This design was run with a modified .lib file in place of the original IHP SG13G2 PDK's. Gate delays, capacitances and power were changed (see the excerpt below), so these are not the results of the original IHP SG13G2. The PDK's .lef, .gds and wire RC files are unchanged.

File: config.mk
export PLATFORM = ihp-sg13g2
export DESIGN_NAME = out_serializer
export DESIGN_NICKNAME = d
export VERILOG_FILES = /design/src/rtl/out_serializer.sv
export SDC_FILE = /design/constraint.sdc
export NUM_CORES = 1
export LEC_CHECK = 0
export BUFFER_PORTS_ARGS = -buffer_cell sg13g2_buf_2
export CAP_MARGIN = 10
export CORE_MARGIN = 25
export CORE_UTILIZATION = 44
export CTS_BUF_LIST = sg13g2_buf_16
export DETAILED_ROUTE_END_ITERATION = 12
export GPL_TIMING_DRIVEN = 1
export LIB_FILES = /design/modified/sg13g2_stdcell_typ_1p20V_25C.lib
export PLACE_DENSITY_LB_ADDON = 0.12
export SYNTH_ARGS = -nofsm -noshare
export SYNTH_HDL_FRONTEND = slang
export SYNTH_SLANG_ARGS = --single-unit
File: constraint.sdc
create_clock -name clk -period 0.9 [get_ports clk]
set_clock_uncertainty 0.05 [all_clocks]
set_input_delay 0.09 -clock clk [delete_from_list [all_inputs] [get_ports clk]]
set_output_delay 0.09 -clock clk [all_outputs]
set_load 0.1 [all_outputs]
File: src/rtl/out_serializer.sv
// ============================================================================
// Module   : out_serializer
// Brief    : Parallel-in, serial-out transmitter (start, LSB-first data, stop)
//            with a ready flag and a sticky overrun flag.
// Revision : 1.0 - initial release
// ============================================================================
`default_nettype none

module out_serializer #(
    parameter int WIDTH = 8,
    parameter int DIV   = 16
) (
    input  logic             clk,
    input  logic             reset,
    input  logic             write,
    input  logic [WIDTH-1:0] DATA,
    input  logic             clr_ovr,
    output logic             tx,
    output logic             FGO,
    output logic             overrun
);

    localparam int CW = (DIV > 1) ? $clog2(DIV) : 1;
    localparam int BW = (WIDTH > 1) ? $clog2(WIDTH) : 1;

    typedef enum logic [1:0] {
        ST_IDLE  = 2'd0,
        ST_START = 2'd1,
        ST_DATA  = 2'd2,
        ST_STOP  = 2'd3
    } state_t;

    state_t           state;
    logic [CW-1:0]    cycle_cnt;
    logic [BW-1:0]    bit_cnt;
    logic [WIDTH-1:0] shreg;

    logic cycle_wrap;
    assign cycle_wrap = (cycle_cnt == CW'(DIV - 1));

    always_ff @(posedge clk) begin
        if (reset) begin
            state     <= ST_IDLE;
            tx        <= 1'b1;
            FGO       <= 1'b1;
            overrun   <= 1'b0;
            cycle_cnt <= '0;
            bit_cnt   <= '0;
            shreg     <= '0;
        end else begin
            // A busy write takes precedence over a simultaneous clear.
            if (write && !FGO) begin
                overrun <= 1'b1;
            end else if (clr_ovr) begin
                overrun <= 1'b0;
            end

            case (state)
                ST_IDLE: begin
                    cycle_cnt <= '0;
                    bit_cnt   <= '0;
                    if (write) begin
                        shreg <= DATA;
                        tx    <= 1'b0;
                        FGO   <= 1'b0;
                        state <= ST_START;
                    end
                end

                ST_START: begin
                    if (cycle_wrap) begin
                        cycle_cnt <= '0;
                        bit_cnt   <= '0;
                        tx        <= shreg[0];
                        shreg     <= shreg >> 1;
                        state     <= ST_DATA;
                    end else begin
                        cycle_cnt <= cycle_cnt + CW'(1);
                    end
                end

                ST_DATA: begin
                    if (cycle_wrap) begin
                        cycle_cnt <= '0;
                        if (bit_cnt == BW'(WIDTH - 1)) begin
                            bit_cnt <= '0;
                            tx      <= 1'b1;
                            state   <= ST_STOP;
                        end else begin
                            bit_cnt <= bit_cnt + BW'(1);
                            tx      <= shreg[0];
                            shreg   <= shreg >> 1;
                        end
                    end else begin
                        cycle_cnt <= cycle_cnt + CW'(1);
                    end
                end

                ST_STOP: begin
                    if (cycle_wrap) begin
                        cycle_cnt <= '0;
                        tx        <= 1'b1;
                        FGO       <= 1'b1;
                        state     <= ST_IDLE;
                    end else begin
                        cycle_cnt <= cycle_cnt + CW'(1);
                    end
                end

                default: begin
                    state     <= ST_IDLE;
                    tx        <= 1'b1;
                    FGO       <= 1'b1;
                    cycle_cnt <= '0;
                    bit_cnt   <= '0;
                end
            endcase
        end
    end

endmodule

`default_nettype wire

File: ihp-sg13g2_excerpts/config.mk
# Some lines of ihp-sg13g2/config.mk
# A value set with ?= is a default, which the design's own settings replace.
export DONT_USE_CELLS += \
sg13g2_lgcp_1 \
sg13g2_sighold \
sg13g2_slgcp_1 \
sg13g2_dfrbp_2
export IO_PLACER_V ?= Metal2
export IO_PLACER_H ?= Metal3
export MIN_ROUTING_LAYER    ?= Metal2
export MAX_ROUTING_LAYER    ?= Metal5
File: ihp-sg13g2_excerpts/tech.lef
# Some lines of ihp-sg13g2/lef/sg13g2_tech.lef
LAYER Metal1
  TYPE ROUTING ;
  DIRECTION HORIZONTAL ;
  PITCH 0.42 ;
  WIDTH 0.16 ;
END Metal1
LAYER Metal2
  TYPE ROUTING ;
  DIRECTION VERTICAL ;
  PITCH 0.48 ;
  WIDTH 0.20 ;
END Metal2
LAYER Metal3
  TYPE ROUTING ;
  DIRECTION HORIZONTAL ;
  PITCH 0.42 ;
  WIDTH 0.20 ;
END Metal3
LAYER Metal4
  TYPE ROUTING ;
  DIRECTION VERTICAL ;
  PITCH 0.48 ;
  WIDTH 0.20 ;
END Metal4
LAYER Metal5
  TYPE ROUTING ;
  DIRECTION HORIZONTAL ;
  PITCH 0.42 ;
  WIDTH 0.20 ;
END Metal5
# Some lines of ihp-sg13g2/lef/sg13g2_stdcell.lef
SITE CoreSite
  CLASS CORE ;
  SIZE 0.48 BY 3.78 ;
END CoreSite
File: ihp-sg13g2_excerpts/setRC.tcl
# Some lines of ihp-sg13g2/setRC.tcl
# kohm/um and pF/um, for estimates until the routed wires are extracted.
set_layer_rc -layer Metal2 -resistance 2.53519E-03 -capacitance 1.69121E-04
set_layer_rc -layer Metal3 -resistance 1.54329E-03 -capacitance 1.82832E-04
set_layer_rc -layer Metal4 -resistance 6.31424E-04 -capacitance 1.66454E-04
set_layer_rc -layer Metal5 -resistance 6.84051E-04 -capacitance 8.57431E-05
set_wire_rc -signal -resistance 2.07259E-03 -capacitance 1.73072E-04
set_wire_rc -clock -resistance 2.48603E-03 -capacitance 1.44812E-04
File: ihp-sg13g2_excerpts/modified/cells.lib
/* Modified .lib (not the original IHP SG13G2 values) */
/* Excerpt of the modified library that the flow read. It holds, for a selection of cell families,
   the type with the most instances after synthesis of run 1. It also covers part of the worst setup
   path after synthesis of run 1. Delay tables are given for some arcs of that path, cut to the rows
   and columns near its slews and loads. Of an arc's conditions, only those that set its delay on
   the path are kept. Further tables are examples, with their first few index points only.
   Everything else is left out. */
/* /design/modified/sg13g2_stdcell_typ_1p20V_25C.lib (modified) */
library (sg13g2_stdcell_typ_1p20V_25C) {
  delay_model : table_lookup;
  capacitive_load_unit (1,pf);
  leakage_power_unit : "1pW";
  time_unit : "1ns";
  voltage_unit : "1V";
  input_threshold_pct_fall : 50;
  input_threshold_pct_rise : 50;
  nom_voltage : 1.2;
  output_threshold_pct_fall : 50;
  output_threshold_pct_rise : 50;
  slew_lower_threshold_pct_fall : 20;
  slew_lower_threshold_pct_rise : 20;
  slew_upper_threshold_pct_fall : 80;
  slew_upper_threshold_pct_rise : 80;
  power_lut_template (POWER_7x7ds1) {
    variable_1 : input_transition_time;
    variable_2 : total_output_net_capacitance;
  }
  lu_table_template (TIMING_DELAY_7x7ds1) {
    variable_1 : input_net_transition;
    variable_2 : total_output_net_capacitance;
  }
  power_lut_template (passive_POWER_7x1ds1) {
    variable_1 : input_transition_time;
  }
  cell (sg13g2_a21oi_1) {
    area : 9.072;
    cell_leakage_power : 275.89;
    pin (Y) {
      direction : "output";
      function : "!((A1*A2)+B1)";
      timing () {
        related_pin : "A1";
        timing_sense : negative_unate;
        timing_type : combinational;
        cell_rise (TIMING_DELAY_7x7ds1) {
          index_1 ("0.0186, 0.0966, 0.174");
          index_2 ("0.001, 0.0234, 0.039");
          values ( \
            "0.0431574, 0.164407, 0.247237", \
            "0.066836, 0.194269, 0.277489", \
            "0.0797977, 0.219376, 0.303655" \
          );
        }
      }
      internal_power () {
        related_pin : "B1";
        rise_power (POWER_7x7ds1) {
          index_1 ("0.0186, 0.0966, 0.174");
          index_2 ("0.001, 0.0234");
          values ( \
            "0.0024914, 0.00298849", \
            "0.00242536, 0.00271201", \
            "0.00259645, 0.00262697" \
          );
        }
      }
    }
    pin (A1) {
      direction : "input";
      capacitance : 0.00406879;
      rise_capacitance : 0.00403099;
      fall_capacitance : 0.00410659;
    }
    pin (A2) {
      direction : "input";
      capacitance : 0.00411681;
      rise_capacitance : 0.00417936;
      fall_capacitance : 0.00405427;
    }
    pin (B1) {
      direction : "input";
      capacitance : 0.00388569;
      rise_capacitance : 0.00398088;
      fall_capacitance : 0.00379052;
    }
  }
  cell (sg13g2_and4_1) {
    area : 14.5152;
    cell_leakage_power : 346.353;
    pin (X) {
      direction : "output";
      function : "(A*B*C*D)";
      timing () {
        related_pin : "A";
        timing_sense : positive_unate;
        timing_type : combinational;
        cell_rise (TIMING_DELAY_7x7ds1) {
          index_1 ("0.0186, 0.0966");
          index_2 ("0.001, 0.0234");
          values ( \
            "0.106956, 0.184851", \
            "0.135228, 0.213768" \
          );
        }
      }
    }
    pin (A) {
      direction : "input";
      capacitance : 0.0021091;
      rise_capacitance : 0.0020972;
      fall_capacitance : 0.00212099;
    }
    pin (B) {
      direction : "input";
      capacitance : 0.00222125;
      rise_capacitance : 0.00225193;
      fall_capacitance : 0.00219057;
    }
    pin (C) {
      direction : "input";
      capacitance : 0.00221716;
      rise_capacitance : 0.00225612;
      fall_capacitance : 0.00217819;
    }
    pin (D) {
      direction : "input";
      capacitance : 0.00222424;
      rise_capacitance : 0.00227161;
      fall_capacitance : 0.00217687;
    }
  }
  cell (sg13g2_buf_4) {
    area : 14.5152;
    cell_leakage_power : 583.622;
    pin (X) {
      direction : "output";
      function : "A";
      timing () {
        related_pin : "A";
        timing_sense : positive_unate;
        timing_type : combinational;
        cell_rise (TIMING_DELAY_7x7ds1) {
          index_1 ("0.0186, 0.0966");
          index_2 ("0.001, 0.0936");
          values ( \
            "0.041809, 0.0864185", \
            "0.0664116, 0.111719" \
          );
        }
      }
    }
    pin (A) {
      direction : "input";
      capacitance : 0.00433152;
      rise_capacitance : 0.00451526;
      fall_capacitance : 0.00414778;
    }
  }
  cell (sg13g2_buf_8) {
    area : 23.5872;
    pin (X) {
      direction : "output";
      function : "A";
      timing () {
        related_pin : "A";
        timing_sense : positive_unate;
        timing_type : combinational;
        cell_rise (TIMING_DELAY_7x7ds1) {
          index_1 ("0.0186, 0.0966, 0.174");
          index_2 ("0.001, 0.1872");
          values ( \
            "0.0329635, 0.0759395", \
            "0.0552703, 0.0989401", \
            "0.0697828, 0.114611" \
          );
        }
      }
    }
    pin (A) {
      direction : "input";
      capacitance : 0.010022;
      rise_capacitance : 0.0101894;
      fall_capacitance : 0.00985458;
    }
  }
  cell (sg13g2_dfrbpq_1) {
    area : 48.9888;
    cell_leakage_power : 1158.87;
    pin (Q) {
      direction : "output";
      function : "IQ";
      timing () {
        related_pin : "CLK";
        timing_sense : non_unate;
        timing_type : rising_edge;
        cell_rise (TIMING_DELAY_7x7ds1) {
          index_1 ("0.0186, 0.0966");
          index_2 ("0.001, 0.0234");
          values ( \
            "0.131302, 0.186107", \
            "0.162862, 0.21815" \
          );
        }
      }
    }
    pin (CLK) {
      direction : "input";
      capacitance : 0.0026312;
      rise_capacitance : 0.00282088;
      fall_capacitance : 0.00240989;
      internal_power () {
        rise_power (passive_POWER_7x1ds1) {
          index_1 ("0.0186, 0.0966, 0.174");
          values ( \
            "0.0113782, 0.0109803, 0.0110075" \
          );
        }
      }
    }
    pin (D) {
      direction : "input";
      capacitance : 0.00134864;
      rise_capacitance : 0.00133905;
      fall_capacitance : 0.00135823;
    }
    pin (RESET_B) {
      direction : "input";
      capacitance : 0.00483233;
      rise_capacitance : 0.00484176;
      fall_capacitance : 0.00482446;
    }
    ff (IQ,IQN) {
      clear : "RESET_B'";
      clocked_on : "CLK";
      next_state : "D";
    }
  }
  cell (sg13g2_inv_1) {
    area : 5.4432;
    cell_leakage_power : 98.285;
    pin (Y) {
      direction : "output";
      function : "!(A)";
      timing () {
        related_pin : "A";
        timing_sense : negative_unate;
        timing_type : combinational;
        cell_rise (TIMING_DELAY_7x7ds1) {
          index_1 ("0.0186, 0.0966, 0.174");
          index_2 ("0.001, 0.0234");
          values ( \
            "0.0166574, 0.0687665", \
            "0.0322651, 0.103177", \
            "0.040062, 0.130434" \
          );
        }
      }
    }
    pin (A) {
      direction : "input";
      capacitance : 0.00306817;
      rise_capacitance : 0.00312354;
      fall_capacitance : 0.00301281;
    }
  }
  cell (sg13g2_mux2_1) {
    area : 18.144;
    cell_leakage_power : 593.677;
    pin (X) {
      direction : "output";
      function : "(!S*A0)+(S*A1)";
      timing () {
        related_pin : "S";
        timing_sense : negative_unate;
        timing_type : combinational;
        when : "(A0 * !A1)";
        cell_fall (TIMING_DELAY_7x7ds1) {
          index_1 ("0.0186, 0.0966, 0.174");
          index_2 ("0.001, 0.0234, 0.039");
          values ( \
            "0.124746, 0.184216, 0.21673", \
            "0.154793, 0.214197, 0.246821", \
            "0.173939, 0.233238, 0.265996" \
          );
        }
      }
      internal_power () {
        related_pin : "S";
        rise_power (POWER_7x7ds1) {
          index_1 ("0.0186, 0.0966, 0.174");
          index_2 ("0.001, 0.0234, 0.039");
          values ( \
            "0.0147044, 0.0153209, 0.0153655", \
            "0.0145564, 0.0151417, 0.0152363", \
            "0.0145059, 0.0149765, 0.0150763" \
          );
        }
      }
    }
    pin (A0) {
      direction : "input";
      capacitance : 0.00350349;
      rise_capacitance : 0.00355699;
      fall_capacitance : 0.00344998;
    }
    pin (A1) {
      direction : "input";
      capacitance : 0.00363461;
      rise_capacitance : 0.00368789;
      fall_capacitance : 0.00358132;
    }
    pin (S) {
      direction : "input";
      capacitance : 0.00636339;
      rise_capacitance : 0.0064217;
      fall_capacitance : 0.00630508;
    }
  }
  cell (sg13g2_nand2_1) {
    area : 7.2576;
    cell_leakage_power : 127.556;
    pin (Y) {
      direction : "output";
      function : "!(A*B)";
    }
    pin (A) {
      direction : "input";
      capacitance : 0.00268391;
      rise_capacitance : 0.00272271;
      fall_capacitance : 0.00264512;
    }
    pin (B) {
      direction : "input";
      capacitance : 0.00276965;
      rise_capacitance : 0.00287931;
      fall_capacitance : 0.00265999;
    }
  }
  cell (sg13g2_nand3_1) {
    area : 9.072;
    pin (Y) {
      direction : "output";
      function : "!(A*B*C)";
      timing () {
        related_pin : "B";
        timing_sense : negative_unate;
        timing_type : combinational;
        cell_rise (TIMING_DELAY_7x7ds1) {
          index_1 ("0.0186, 0.0966");
          index_2 ("0.001, 0.0234");
          values ( \
            "0.0171316, 0.0539953", \
            "0.0330873, 0.0791253" \
          );
        }
      }
    }
    pin (A) {
      direction : "input";
      capacitance : 0.00267819;
      rise_capacitance : 0.00271164;
      fall_capacitance : 0.00264473;
    }
    pin (B) {
      direction : "input";
      capacitance : 0.00279883;
      rise_capacitance : 0.00289687;
      fall_capacitance : 0.00270079;
    }
    pin (C) {
      direction : "input";
      capacitance : 0.00277063;
      rise_capacitance : 0.00288323;
      fall_capacitance : 0.00265802;
    }
  }
  cell (sg13g2_nand4_1) {
    area : 10.8864;
    pin (Y) {
      direction : "output";
      function : "!(A*B*C*D)";
      timing () {
        related_pin : "C";
        timing_sense : negative_unate;
        timing_type : combinational;
        cell_fall (TIMING_DELAY_7x7ds1) {
          index_1 ("0.0186, 0.0966, 0.174");
          index_2 ("0.001, 0.0234");
          values ( \
            "0.04593, 0.149126", \
            "0.0608072, 0.166519", \
            "0.0712025, 0.181639" \
          );
        }
      }
    }
    pin (A) {
      direction : "input";
      capacitance : 0.00267006;
      rise_capacitance : 0.0026993;
      fall_capacitance : 0.00264081;
    }
    pin (B) {
      direction : "input";
      capacitance : 0.00279962;
      rise_capacitance : 0.00288949;
      fall_capacitance : 0.00270973;
    }
    pin (C) {
      direction : "input";
      capacitance : 0.00281704;
      rise_capacitance : 0.00291873;
      fall_capacitance : 0.00271534;
    }
    pin (D) {
      direction : "input";
      capacitance : 0.00278939;
      rise_capacitance : 0.00290278;
      fall_capacitance : 0.002676;
    }
  }
  cell (sg13g2_nor2_1) {
    area : 7.2576;
    cell_leakage_power : 186.578;
    pin (Y) {
      direction : "output";
      function : "!(A+B)";
      timing () {
        related_pin : "A";
        timing_sense : negative_unate;
        timing_type : combinational;
        cell_rise (TIMING_DELAY_7x7ds1) {
          index_1 ("0.0186, 0.0966, 0.174");
          index_2 ("0.001, 0.0234");
          values ( \
            "0.0302025, 0.1245", \
            "0.0472396, 0.146909", \
            "0.056497, 0.166461" \
          );
        }
      }
    }
    pin (A) {
      direction : "input";
      capacitance : 0.0040137;
      rise_capacitance : 0.00397608;
      fall_capacitance : 0.00405132;
    }
    pin (B) {
      direction : "input";
      capacitance : 0.00385316;
      rise_capacitance : 0.00395046;
      fall_capacitance : 0.00375585;
    }
  }
  cell (sg13g2_o21ai_1) {
    area : 9.072;
    cell_leakage_power : 205.157;
    pin (Y) {
      direction : "output";
      function : "!((A1+A2)*B1)";
      timing () {
        related_pin : "A1";
        timing_sense : negative_unate;
        timing_type : combinational;
        cell_rise (TIMING_DELAY_7x7ds1) {
          index_1 ("0.0186, 0.0966, 0.174");
          index_2 ("0.001, 0.0234");
          values ( \
            "0.05481, 0.183374", \
            "0.0781856, 0.209946", \
            "0.0933849, 0.232687" \
          );
        }
      }
    }
    pin (A1) {
      direction : "input";
      capacitance : 0.00407958;
      rise_capacitance : 0.00419166;
      fall_capacitance : 0.00396749;
    }
    pin (A2) {
      direction : "input";
      capacitance : 0.00404213;
      rise_capacitance : 0.00426832;
      fall_capacitance : 0.00381593;
    }
    pin (B1) {
      direction : "input";
      capacitance : 0.00388365;
      rise_capacitance : 0.00399254;
      fall_capacitance : 0.00377476;
    }
  }
  cell (sg13g2_or2_1) {
    area : 9.072;
    cell_leakage_power : 270.003;
    pin (X) {
      direction : "output";
      function : "(A+B)";
      timing () {
        related_pin : "A";
        timing_sense : positive_unate;
        timing_type : combinational;
        cell_rise (TIMING_DELAY_7x7ds1) {
          index_1 ("0.0186, 0.0966");
          index_2 ("0.001, 0.0234, 0.039");
          values ( \
            "0.0434024, 0.0942026, 0.127646", \
            "0.0720184, 0.123222, 0.156706" \
          );
        }
      }
    }
    pin (A) {
      direction : "input";
      capacitance : 0.00313531;
      rise_capacitance : 0.00312331;
      fall_capacitance : 0.0031473;
    }
    pin (B) {
      direction : "input";
      capacitance : 0.00291734;
      rise_capacitance : 0.00298318;
      fall_capacitance : 0.00285149;
    }
  }
  cell (sg13g2_tiehi) {
    area : 7.2576;
    cell_leakage_power : 73.1633;
    pin (L_HI) {
      direction : "output";
      function : "1";
    }
  }
  cell (sg13g2_xor2_1) {
    area : 14.5152;
    cell_leakage_power : 401.053;
    pin (X) {
      direction : "output";
      function : "(A^B)";
      timing () {
        related_pin : "A";
        timing_sense : non_unate;
        timing_type : combinational;
        cell_rise (TIMING_DELAY_7x7ds1) {
          index_1 ("0.0186, 0.0966");
          index_2 ("0.001, 0.0234, 0.039");
          values ( \
            "0.0422829, 0.13728, 0.202344", \
            "0.0628845, 0.161112, 0.226387" \
          );
        }
      }
    }
    pin (A) {
      direction : "input";
      capacitance : 0.0053431;
      rise_capacitance : 0.00540669;
      fall_capacitance : 0.0052795;
    }
    pin (B) {
      direction : "input";
      capacitance : 0.00477612;
      rise_capacitance : 0.0048516;
      fall_capacitance : 0.00470064;
    }
  }
}
Results with the modified .lib:
* After elaboration in Yosys (flattened, before gate mapping) *
Index checks and enable logic that the tools add are counted.
W data, S select, Z words.

storage, ports and cells
  latch bits = 0
  RAM bits = 0
  bits in read-only memories = 0
  memories = 0
  input bits = 12
  bits in registers = 20
  word-level logic and storage cells = 58

operators by class
  multiplexer cells = 26
  add/sub/neg operators = 2
  divide/modulo/power cells = 0
  eq/ne operators = 11
  magnitude comparators = 0
  $mul = 0
  shift operators = 0
  reduce and logical (&&, ||, !) cells = 12
  bitwise operators = 0

operator list
  cell                   number
  $mux W8                4
  $pmux W8 S3            1
  $ne A2 B2 Y1 const B   6
  $mux W2                5
  $reduce_and A5 Y1      2
  $mux W3                3
  $pmux W3 S3            1
  $pmux W2 S4            1
  $pmux W4 S2            1
  $mux W1                7
  $reduce_and A3 Y1      2
  $add A4 B1 Y4 const B  1
  $eq A2 B2 Y1 const B   2
  $eq A4 B4 Y1 const B   1
  $mux W4                1
  $pmux W1 S4            1
  $reduce_and A4 Y1      1
  $reduce_bool A2 Y1     2
  $add A3 B1 Y3 const B  1
  $eq A3 B3 Y1 const B   1
  $reduce_bool A3 Y1     1
  $reduce_or A3 Y1       1
  $eq A2 B1 Y1 const B   1
  $logic_not A2 Y1       1
  other kinds (3)        3

* Depth between registers and ports, before layout *
Gate-level depths: netlist of run 1.

  depth in word-level cells = 4
  gate-level depth with buffers = 6
  depth with buffers taken out = 4

* Worst setup path before layout of run 1 *
OpenSTA, ideal clock, no wires.

  path type = reg2reg
  start = register cycle_cnt[0]
  end = register shreg[0]
  cell stages (with the launch flop) = 7
  data required time = 0.749 ns
  arrival time = 0.646 ns
  slack = 0.103 ns
  path buffers = 2
  setup time = 0.101 ns
  cells stage by stage = dfrbpq_1 and4_1 buf_4 nand4_1 nand3_1 buf_8 mux2_1

on the way
  cells in the longest elaborated chain, start to end = 3

ends and longest elaborated chain
  what                           line  source
  from (decl)                    34    logic [CW-1:0] cycle_cnt;
  from (signal assigned)         78    cycle_cnt <= cycle_cnt + CW'(1);
  from (signal assigned)         95    cycle_cnt <= cycle_cnt + CW'(1);
  from (signal assigned)         106   cycle_cnt <= cycle_cnt + CW'(1);
  $eq A4 B4 Y1 *                 39    assign cycle_wrap = (cycle_cnt == CW'(DIV - 1));
  $ne A2 B2 Y1 (no line)         n/a
  $reduce_and A5 Y1 (no line) *  n/a
  to (signal assigned)           75    shreg <= shreg >> 1;
  to (signal assigned)           92    shreg <= shreg >> 1;
  to (decl)                      36    logic [WIDTH-1:0] shreg;

Mark *: on every way between the ends. The rest lies on a longest branch, timed or not.
A chain may end at the register's enable or synchronous reset.

* Final worst setup path of run 1 *
  start = register state[1]
  end = register shreg[2]

on the way
  cells in the longest elaborated chain, start to end = 3

ends and longest elaborated chain
  what                                                                 line  source
  from (decl)                                                          33    state_t state;
  from (signal assigned)                                               43    state <= ST_IDLE;
  from (signal assigned)                                               66    state <= ST_START;
  from (signal assigned)                                               76    state <= ST_DATA;
  $eq A2 B2 Y1, or another cell as far along                           58    case (state)
  $ne A2 B2 Y1 (no line) / $reduce_bool A3 Y1 (equally long branches)  n/a
  $reduce_and A5 Y1 (no line)                                          n/a

Parallel ways exist; a longest one is shown, timed or not.

* Cells and area after synthesis of run 1, for the excerpt's cell types *
cells by type
  cell                           number  area (um^2)
  dfrbpq_1                       20      979.8
  nand2_1                        19      137.9
  a21oi_1                        17      154.2
  nor2_1                         9       65.3
  mux2_1                         8       145.2
  o21ai_1                        7       63.5
  nand3_1                        4       36.3
  buf_4                          3       43.5
  xor2_1                         3       43.5
  nand4_1                        2       21.8
  inv_1                          2       10.9
  buf_8                          1       23.6
  and4_1                         1       14.5
  or2_1                          1       9.1
  tiehi                          1       7.3
  types not in the excerpt (10)  22      226.8
  total                          120     1983.1

* Slew, load and delay along the worst setup path after synthesis of run 1 *
OpenSTA, ideal clock, no wires.

launch
  path type = reg2reg
  clock arrival at the launching flip-flop = 0.0000 ns

arcs
  cell      pins      edge in and out  slew at the input (ns)  fanout  output load (pF)  cell delay (ns)
  dfrbpq_1  CLK to Q  rise to rise     0.0000                  6       0.0195            0.1689
  and4_1    A to X    rise to rise     0.0740                  1       0.0045            0.1393
  buf_4     A to X    rise to rise     0.0424                  8       0.0337            0.0651
  nand4_1   C to Y    rise to fall     0.0300                  1       0.0027            0.0560
  nand3_1   B to Y    fall to rise     0.0456                  1       0.0102            0.0391
  buf_8     A to X    rise to rise     0.0367                  8       0.0514            0.0498
  mux2_1    S to X    rise to fall     0.0233                  1       0.0014            0.1275

end of the path
  arrival time = 0.6456 ns
  data required time = 0.7487 ns
  slack = 0.1030 ns

Results with the modified .lib:
==> out/metrics.cfg, run 1 <==
[critical_path]
worstSetupStartpoint=state[1]
cp_max_fo=8
cp_top_family=flip-flops
worstPathCellList=xnor2_1, nand2_1, a21oi_1, mux2_1
critPathMaxStageDelay_ps=220
crit_slowest_cell=dfrbpq_1
worst-path-buf-inv=0
critPathKind=register to register
worstSetupPathDepth=4
reg2reg_from=state[1]
crit_path_end_kind=register
cp.arrival_ps=760
crit_path_start_kind=register
ff2ff_path_depth=4
critPathRequiredTime_ps=830

[placement]
dp_hpwl_mm=2.63
dp_cells=159
place.gp.congestion=0.478
portBuffers=14

[yosys]
ys_ff_latch=20
yosysUniqueCellTypes=25
yosys_warnings=1
netlist_area_um2=1980
synth_top_cells_by_area=dfrbpq_1, a21oi_1, mux2_1, nand2_1, nor2b_1
avgSynthCellArea_um2=16.5
synth_largest_area_cell=dfrbpq_1
syn-instance-count=120
synth.top_cell.area_share=0.494
yosysSeqAreaShare=0.494

[cts]
cts_setup_buffers=0
path_clk_slew_ps=10
cts_root_buffer=buf_16
cts_sinks=20
htreeDepth=2
cts_buffer_depth=2
insertion_delay_ps=80
cts_buffers=5
cts_tree=built
holdBufCountCts=0

[power_and_ir_drop]
power_density_nw_per_um2=1110
irDropWorstVdd_uv=6760
internal_power_w=0.00233
p_switching_w=0.000419
pwr-share-clk=0.453
switching_share=0.152
p_leak_nw=177
seqPwrFrac=0.473
comb_power_share=0.074

[floorplanning]
initial_core_util=0.466
die_y_um=117
rows=17
die_x_um=117
coreArea_um2=4260
die_area_um2=13700
boundaryPins=15
tap_cells=0

[run]
drv_cap=0

[routing]
drt-pass1-iter-count=4
wl_per_cell_um=20.2
drtIter0Drc=75
drc=0
ant_nets=0
wl_mm=3.31
via_per_inst=5.51
vias=904

[finish]
final_nets=178
num_antenna_cells=0
num-fill-cells=243
instances_no_fill=164
mostFrequentLayoutCells=dfrbpq_1, tiehi, nand2_1, a21oi_1, buf_2
syn_to_final_growth_pct=25.5
drive_gt1_frac=0.140

[sta]
timing.final.crit_share=0.929
rsz0062_at_grt=no
fmax_mhz=1200
drv_slew=0
drv_fanout=0
relSlewSlack=0.910
fin_hold_ws_ps=101
tns_ps=0
period_needed_ps=836
tightest_slew_ps=226
setup_violations=0
finalHoldViolations=0

[global_route]
antenna_found_initial=0
grtUsageTotal=0.0357
grt_pass1_vias=917
grt_overflow_total=0
grt_max_degree=9
grt_pass1_wl_mm=5.49

[worst_hold_path]
min_path_type=input port to register
whs_path_depth=3
hp-start=clr_ovr

[run_status]
status=finished clean

## layer usage
metal	global-route usage	routed length, um	share of wire
Metal2	0.0941	1870	0.56
Metal3	0.0536	1410	0.43
Metal4	0	32	0.0097
Metal5	0	0	0
## logic make-up after synthesis
| logic type | after synthesis | synth area share |
|---|---|---|
| XOR/XNOR | 5 | 0.0366 |
| AND/OR/NAND/NOR | 54 | 0.232 |
| multiplexers | 8 | 0.0732 |
| flip-flops | 20 | 0.494 |
| AO/OA/AOI/OAI | 25 | 0.117 |
| buffers and inverters | 7 | 0.0430 |
| other | 1 | 0.00366 |
## through the flow
step	total power, W	util	setup WS (ps)	cell area (um^2)
2_1_floorplan	0.00146	-	103	2120
3_3_place_gp	0.00151	0.531	85.7	2260
3_5_place_dp	0.00151	0.531	65.9	2260
4_1_cts	0.00277	0.584	65.7	2490
5_1_grt	0.00284	0.585	4.05	2490
6_report	0.00275	0.585	64.1	2490
## Yosys cell counts
library cell  instances
nand3b_1              2
a21oi_2               1
tiehi                 1
dfrbpq_1             20
o21ai_1               7
and4_1                1
buf_8                 1
nor3_1                2
buf_4                 3
nor2b_1               8
xnor2_1               2
or2_1                 1
nand3_1               4
nand2_1              19
nand2b_1              3
a21oi_1              17
inv_2                 1
nand4_1               2
and2_1                1
xor2_1                3
inv_1                 2
mux2_1                8
and3_1                1
nor2_1                9
nor4_1                1
## power groups by stage
stage / clock network [W] / logic [W] / registers, W
finish: 0.00125 / 0.000205 / 0.00130
global route: 0.00131 / 0.000222 / 0.00130
CTS: 0.00127 / 0.000205 / 0.00130
detailed placement: 0 / 0.000204 / 0.00131
global placement: 0 / 0.000202 / 0.00131
floorplan: 0 / 0.000126 / 0.00134
## what timing repair did
item | CTS | global route
setup endpoints to repair | 0 | 1
gates resized for setup | 0 | 1
endpoints found under the hold margin | 0 | 0
## cell type report
class	instances	area (um^2)	area share
sequential	20	980	0.394
multi-input combinational	92	911	0.366
clock buffer	5	227	0.0911
timing repair buffer	24	209	0.0838
tie	20	145	0.0583
inverter	3	18.1	0.00729
## worst register-to-register path, stage delays in order (launching register included)
cell      delay, ps
dfrbpq_1        220
xnor2_1         220
nand2_1          60
a21oi_1          80
mux2_1          100
## final timing paths
| path | end | slack, ps |
|---|---|---|
| min reg2reg | overrun | 180 |
| max | shreg[2] | 60 |
| max reg2reg | shreg[2] | 60 |
| min | overrun | 100 |
## state kept, by name, summed over array words and instances, names as in the netlist
name and count:
shreg 8, cycle_cnt 4, state 2, bit_cnt 3, overrun 1, tx 1
FGO 1
Note: power is estimated with default switching activity, not from simulation.
==> run 2: changes to the inputs <==
- GPL_ROUTABILITY_DRIVEN: default -> 1
- SETUP_SLACK_MARGIN: default -> 0.4
Results with the modified .lib:
==> run 2 against run 1 <==
Effect of this change: clock-buffer cell count is the same; power grew 2.9%; combinational power is 20% higher; register-to-register slack improved by 60 ps; non-clock buffer count up 23; sequential share of layout area fell by 3.8 points; utilization grew 7.3 points; clock power barely moved; wire length up 19%; global-route usage rose by 0.43 points; sequential cell count unchanged; critical path type unchanged; critical endpoint is now shreg[4]; highest routed layer is now Metal5.
==> out/metrics.cfg, run 2 (synthesized netlist as in run 1, its figures left out) <==
[critical_path]
critPathKind=register to register
crit_path_start_kind=register
crit_path_end_kind=register
cp_max_fo=8
critPathRequiredTime_ps=830
worstSetupStartpoint=cycle_cnt[0]
endpoint=shreg[4]
rr_endpoint=shreg[4]
r2r_slack_ps=120
ff2ff_path_depth=5
cp.arrival_ps=700
reg2reg_from=cycle_cnt[0]

[sta]
tns_ps=0
rsz0062_at_grt=yes
period_needed_ps=779
tightest_slew_ps=115
setup_violations=0
drv_slew=0
relSlewSlack=0.954
timing.final.crit_share=0.866
drv_fanout=0
fmax_mhz=1280
timing.final.ws_setup_ps=121
finalHoldViolations=0

[finish]
mostFrequentLayoutCells=buf_2, tiehi, buf_1, nand2_1, a21oi_1
syn_to_final_growth_pct=41.3
num_antenna_cells=0
largest_register_ffs=8
num-fill-cells=223
top_regs=shreg x8, cycle_cnt x4, bit_cnt x3
final_nets=201
final_common_cell=buf_2
regMostFlops=shreg
drive_gt1_frac=0.295

[floorplanning]
coreArea_um2=4260
tap_cells=0
initial_core_util=0.466
boundaryPins=15
die_area_um2=13700
rows=17
die_x_um=117
die_y_um=117

[global_route]
antenna_found_initial=0
grtUsageTotal=0.0400
grt_overflow_total=0
grt_max_degree=9
grt_pass1_wl_mm=6.12
grt_pass1_vias=1010

[routing]
drtIter0Drc=111
via_per_inst=5.43
drt-pass1-iter-count=4
wl_mm=3.95
dr_wl_metal4_um=178
wl_metal2_mm=2.26
vias=1031
wl_per_cell_um=20.8
wl_metal3_mm=1.50
drc=0
ant_nets=0

[run]
drv_cap=0

[placement]
portBuffers=14
dp_hpwl_mm=2.41
place_ws_ps=95.1
place.gp.congestion=0.491

[power_and_ir_drop]
p_leak_nw=163
comb_power_share=0.087
power_density_nw_per_um2=1010
switching_share=0.159
finalPower_w=0.00283
p_switching_w=0.000451
seqPwrFrac=0.462
internal_power_w=0.00238
irDropWorstVdd_uv=4930
pwr-share-clk=0.450

[cts]
cts_buffer_depth=2
holdBufCountCts=0
htreeDepth=2
cts_root_buffer=buf_16
insertion_delay_ps=80
path_clk_slew_ps=10
cts_sinks=20
cts_tree=built
cts_buffers=5

[worst_hold_path]
min_path_type=input port to register
whs_path_depth=3

[run_status]
status=finished clean

-- run 2: cell count changes in the layout (fill, tap and decap cells not counted), moves of 6 or more --
| cell | delta |
|---|---|
| buf_2 | +8 |
| dfrbpq_2 | +9 |
| nor2_1 | -6 |
| dfrbpq_1 | -9 |
| buf_1 | +12 |
| nor2_2 | +6 |
-- run 2: routing by layer --
metal   global-route usage  part of all wire
Metal4             0.00169             0.045
Metal3              0.0570              0.38
Metal5                   0            0.0028
Metal2               0.108              0.57
-- run 2: power by group through the flow --
stage | logic [W] | registers, W | clock network (W)
floorplan | 0.000126 | 0.00134 | 0
global placement | 0.000205 | 0.00131 | 0
detailed placement | 0.000206 | 0.00132 | 0
CTS | 0.000228 | 0.00131 | 0.00130
global route | 0.000266 | 0.00131 | 0.00133
finish | 0.000247 | 0.00131 | 0.00128
-- run 2: area by class of cell --
class                           count  area (um^2)  area share
Clock inverter                      3         16.3     0.00583
Timing Repair Buffer               47          430       0.153
Clock buffer                        5          227      0.0810
Multi-Input combinational cell     92          967       0.345
Tie cell                           20          145      0.0518
Sequential cell                    20          996       0.356
Inverter                            3         20.0     0.00712
-- run 2: repair_timing --
item                                   in CTS  in global routing
setup endpoints to repair                  21                 21
setup buffers                              18                  7
pin swaps                                   9                 18
resized for setup                           8                 18
endpoints found under the hold margin       0                  0
gates cloned                                0                  0
-- run 2: how the worst min path moves through the flow --
stage,endpoint,start
global placement,overrun,write
finish,overrun,write
detailed placement,overrun,write
floorplan,overrun,write
CTS,overrun,write
global route,overrun,write
-- run 2: worst max-delay path: stages (launching register included) --
cell and delay, ps:
dfrbpq_2 150, and4_1 180, nand3_1 70, nand3_1 40, buf_8 50, mux2_1 140
-- run 2: metrics by stage --
step	cell area (um^2)	util	std cells	hold WS [ps]
after floorplan	2140	-	139	124
after detailed placement	2270	0.534	157	180
after global routing	2800	0.658	190	98.9
final	2800	0.658	190	101
after CTS	2690	0.633	183	96.2
after global placement	2270	0.534	157	176
==> run 3: changes to the inputs <==
- CORE_UTILIZATION: 44 -> 32
Results with the modified .lib:
==> run 3 against run 2 <==
Effect of this change: wire length down 6.1%; first-iteration DRC count down 48%; global-route usage down 0.97 points; final area down 1.9%; via count down 9.3%; utilization down 19 points; non-clock buffer count down 8; worst hold slack better by 0.58 ps; register-to-register slack about the same; final cell count down 4.7%.
==> out/metrics.cfg, run 3 (synthesized netlist as in run 1, its figures left out) <==
[cts]
cts_buffers=5
path_clk_slew_ps=10
cts_tree=built
htreeDepth=2
cts_root_buffer=buf_16
holdBufCountCts=0
insertion_delay_ps=80
cts_buffer_depth=2
cts_sinks=20

[placement]
dp_cells=157
dp_hpwl_mm=2.47
place.gp.congestion=0.463
portBuffers=14
place_ws_ps=89.6

[routing]
vias=935
drtIter0Drc=58
via_per_inst=5.17
drt-pass1-iter-count=4
wl_mm=3.71
wl_per_cell_um=20.5
ant_nets=0
drc=0

[sta]
tightest_slew_ps=119
rsz0062_at_grt=yes
drv_fanout=0
period_needed_ps=781
tns_ps=0
relSlewSlack=0.953
drv_slew=0
timing.final.ws_setup_ps=119
finalHoldViolations=0
fmax_mhz=1280
setup_violations=0
timing.final.crit_share=0.868

[finish]
drive_gt1_frac=0.260
final_common_cell=tiehi
regMostFlops=shreg
top_regs=shreg x8, cycle_cnt x4, bit_cnt x3
num_antenna_cells=0
fin_util=0.465
instances_no_fill=181
mostFrequentLayoutCells=tiehi, buf_1, nand2_1, a21oi_1, buf_2
largest_register_ffs=8
final_nets=193
syn_to_final_growth_pct=38.6

[critical_path]
crit_path_start_kind=register
crit_path_end_kind=register
worstPathCellList=and4_1, nand3_1, nand3_1, buf_8, mux2_1
critPathKind=register to register
path_common_cell=nand3_1
cp_top_family=simple AND/OR/NAND/NOR gates
worstSetupStartpoint=cycle_cnt[0]
crit_slowest_cell=and4_1
worst-path-buf-inv=1
critPathMaxStageDelay_ps=170
reg2reg_from=cycle_cnt[0]
critPathRequiredTime_ps=820
cp_max_fo=8
cp.arrival_ps=710

[global_route]
grt_pass1_vias=938
grtUsageTotal=0.0303
grt_overflow_total=0
grt_max_degree=9
grt_pass1_wl_mm=5.44
antenna_found_initial=0

[floorplanning]
coreArea_um2=5910
die_y_um=129
initial_core_util=0.335
boundaryPins=15
rows=20
die_x_um=129
die_area_um2=16600
tap_cells=0

[run_status]
status=finished clean

[worst_hold_path]
hp-start=write
min_path_type=input port to register

[power_and_ir_drop]
power_density_nw_per_um2=1020
irDropWorstVdd_uv=11400
p_leak_nw=296
finalPower_w=0.00282

[run]
drv_cap=0

[run 3: layout make-up]
cell class	count	area [um^2]
tie	20	145
inverter	3	20.0
clock inverter	2	10.9
multi-input combinational	92	963
fill	366	3170
timing repair buffer	39	388
sequential	20	994
clock buffer	5	227
[run 3: where the power goes]
group	internal, W	switching [W]
clock	0.000962	0.000298
combinational	0.000125	0.000124
sequential	0.00129	0.0000164
[run 3: final timing paths]
check,endpoint,slack [ps],cells after the start
hold reg to reg,overrun,200,2
hold / removal,overrun,100,3
setup reg to reg,shreg[3],120,5
setup / recovery,shreg[3],120,5
[run 3: metal layers]
layer / GRT usage / up-vias / wire (um)
Metal1: - / 526 / -
Metal3: 0.0487 / 14 / 1530
Metal2: 0.0748 / 395 / 2120
Metal4: 0.000860 / 0 / 62
Metal5: 0 / - / 0
[run 3: stage by stage]
stage | cell area, um^2 | hold WS (ps)
finish | 2750 | 102
global route | 2750 | 103
CTS | 2660 | 94.9
detailed placement | 2270 | 179
global placement | 2270 | 175
floorplan | 2140 | 124
[run 3: timing repair]
| action | 4_1_cts | 5_1_grt |
|---|---|---|
| setup buffers | 14 | 3 |
| endpoints found under the setup margin | 21 | 21 |
| endpoints found under the hold margin | 0 | 0 |
| gates resized for setup | 7 | 12 |
| pin swaps | 9 | 5 |
[run 3: worst register-to-register path, stage by stage, from the launching register on]
cell and delay [ps]:
dfrbpq_2 150, and4_1 170, nand3_1 70, nand3_1 40, buf_8 50, mux2_1 140
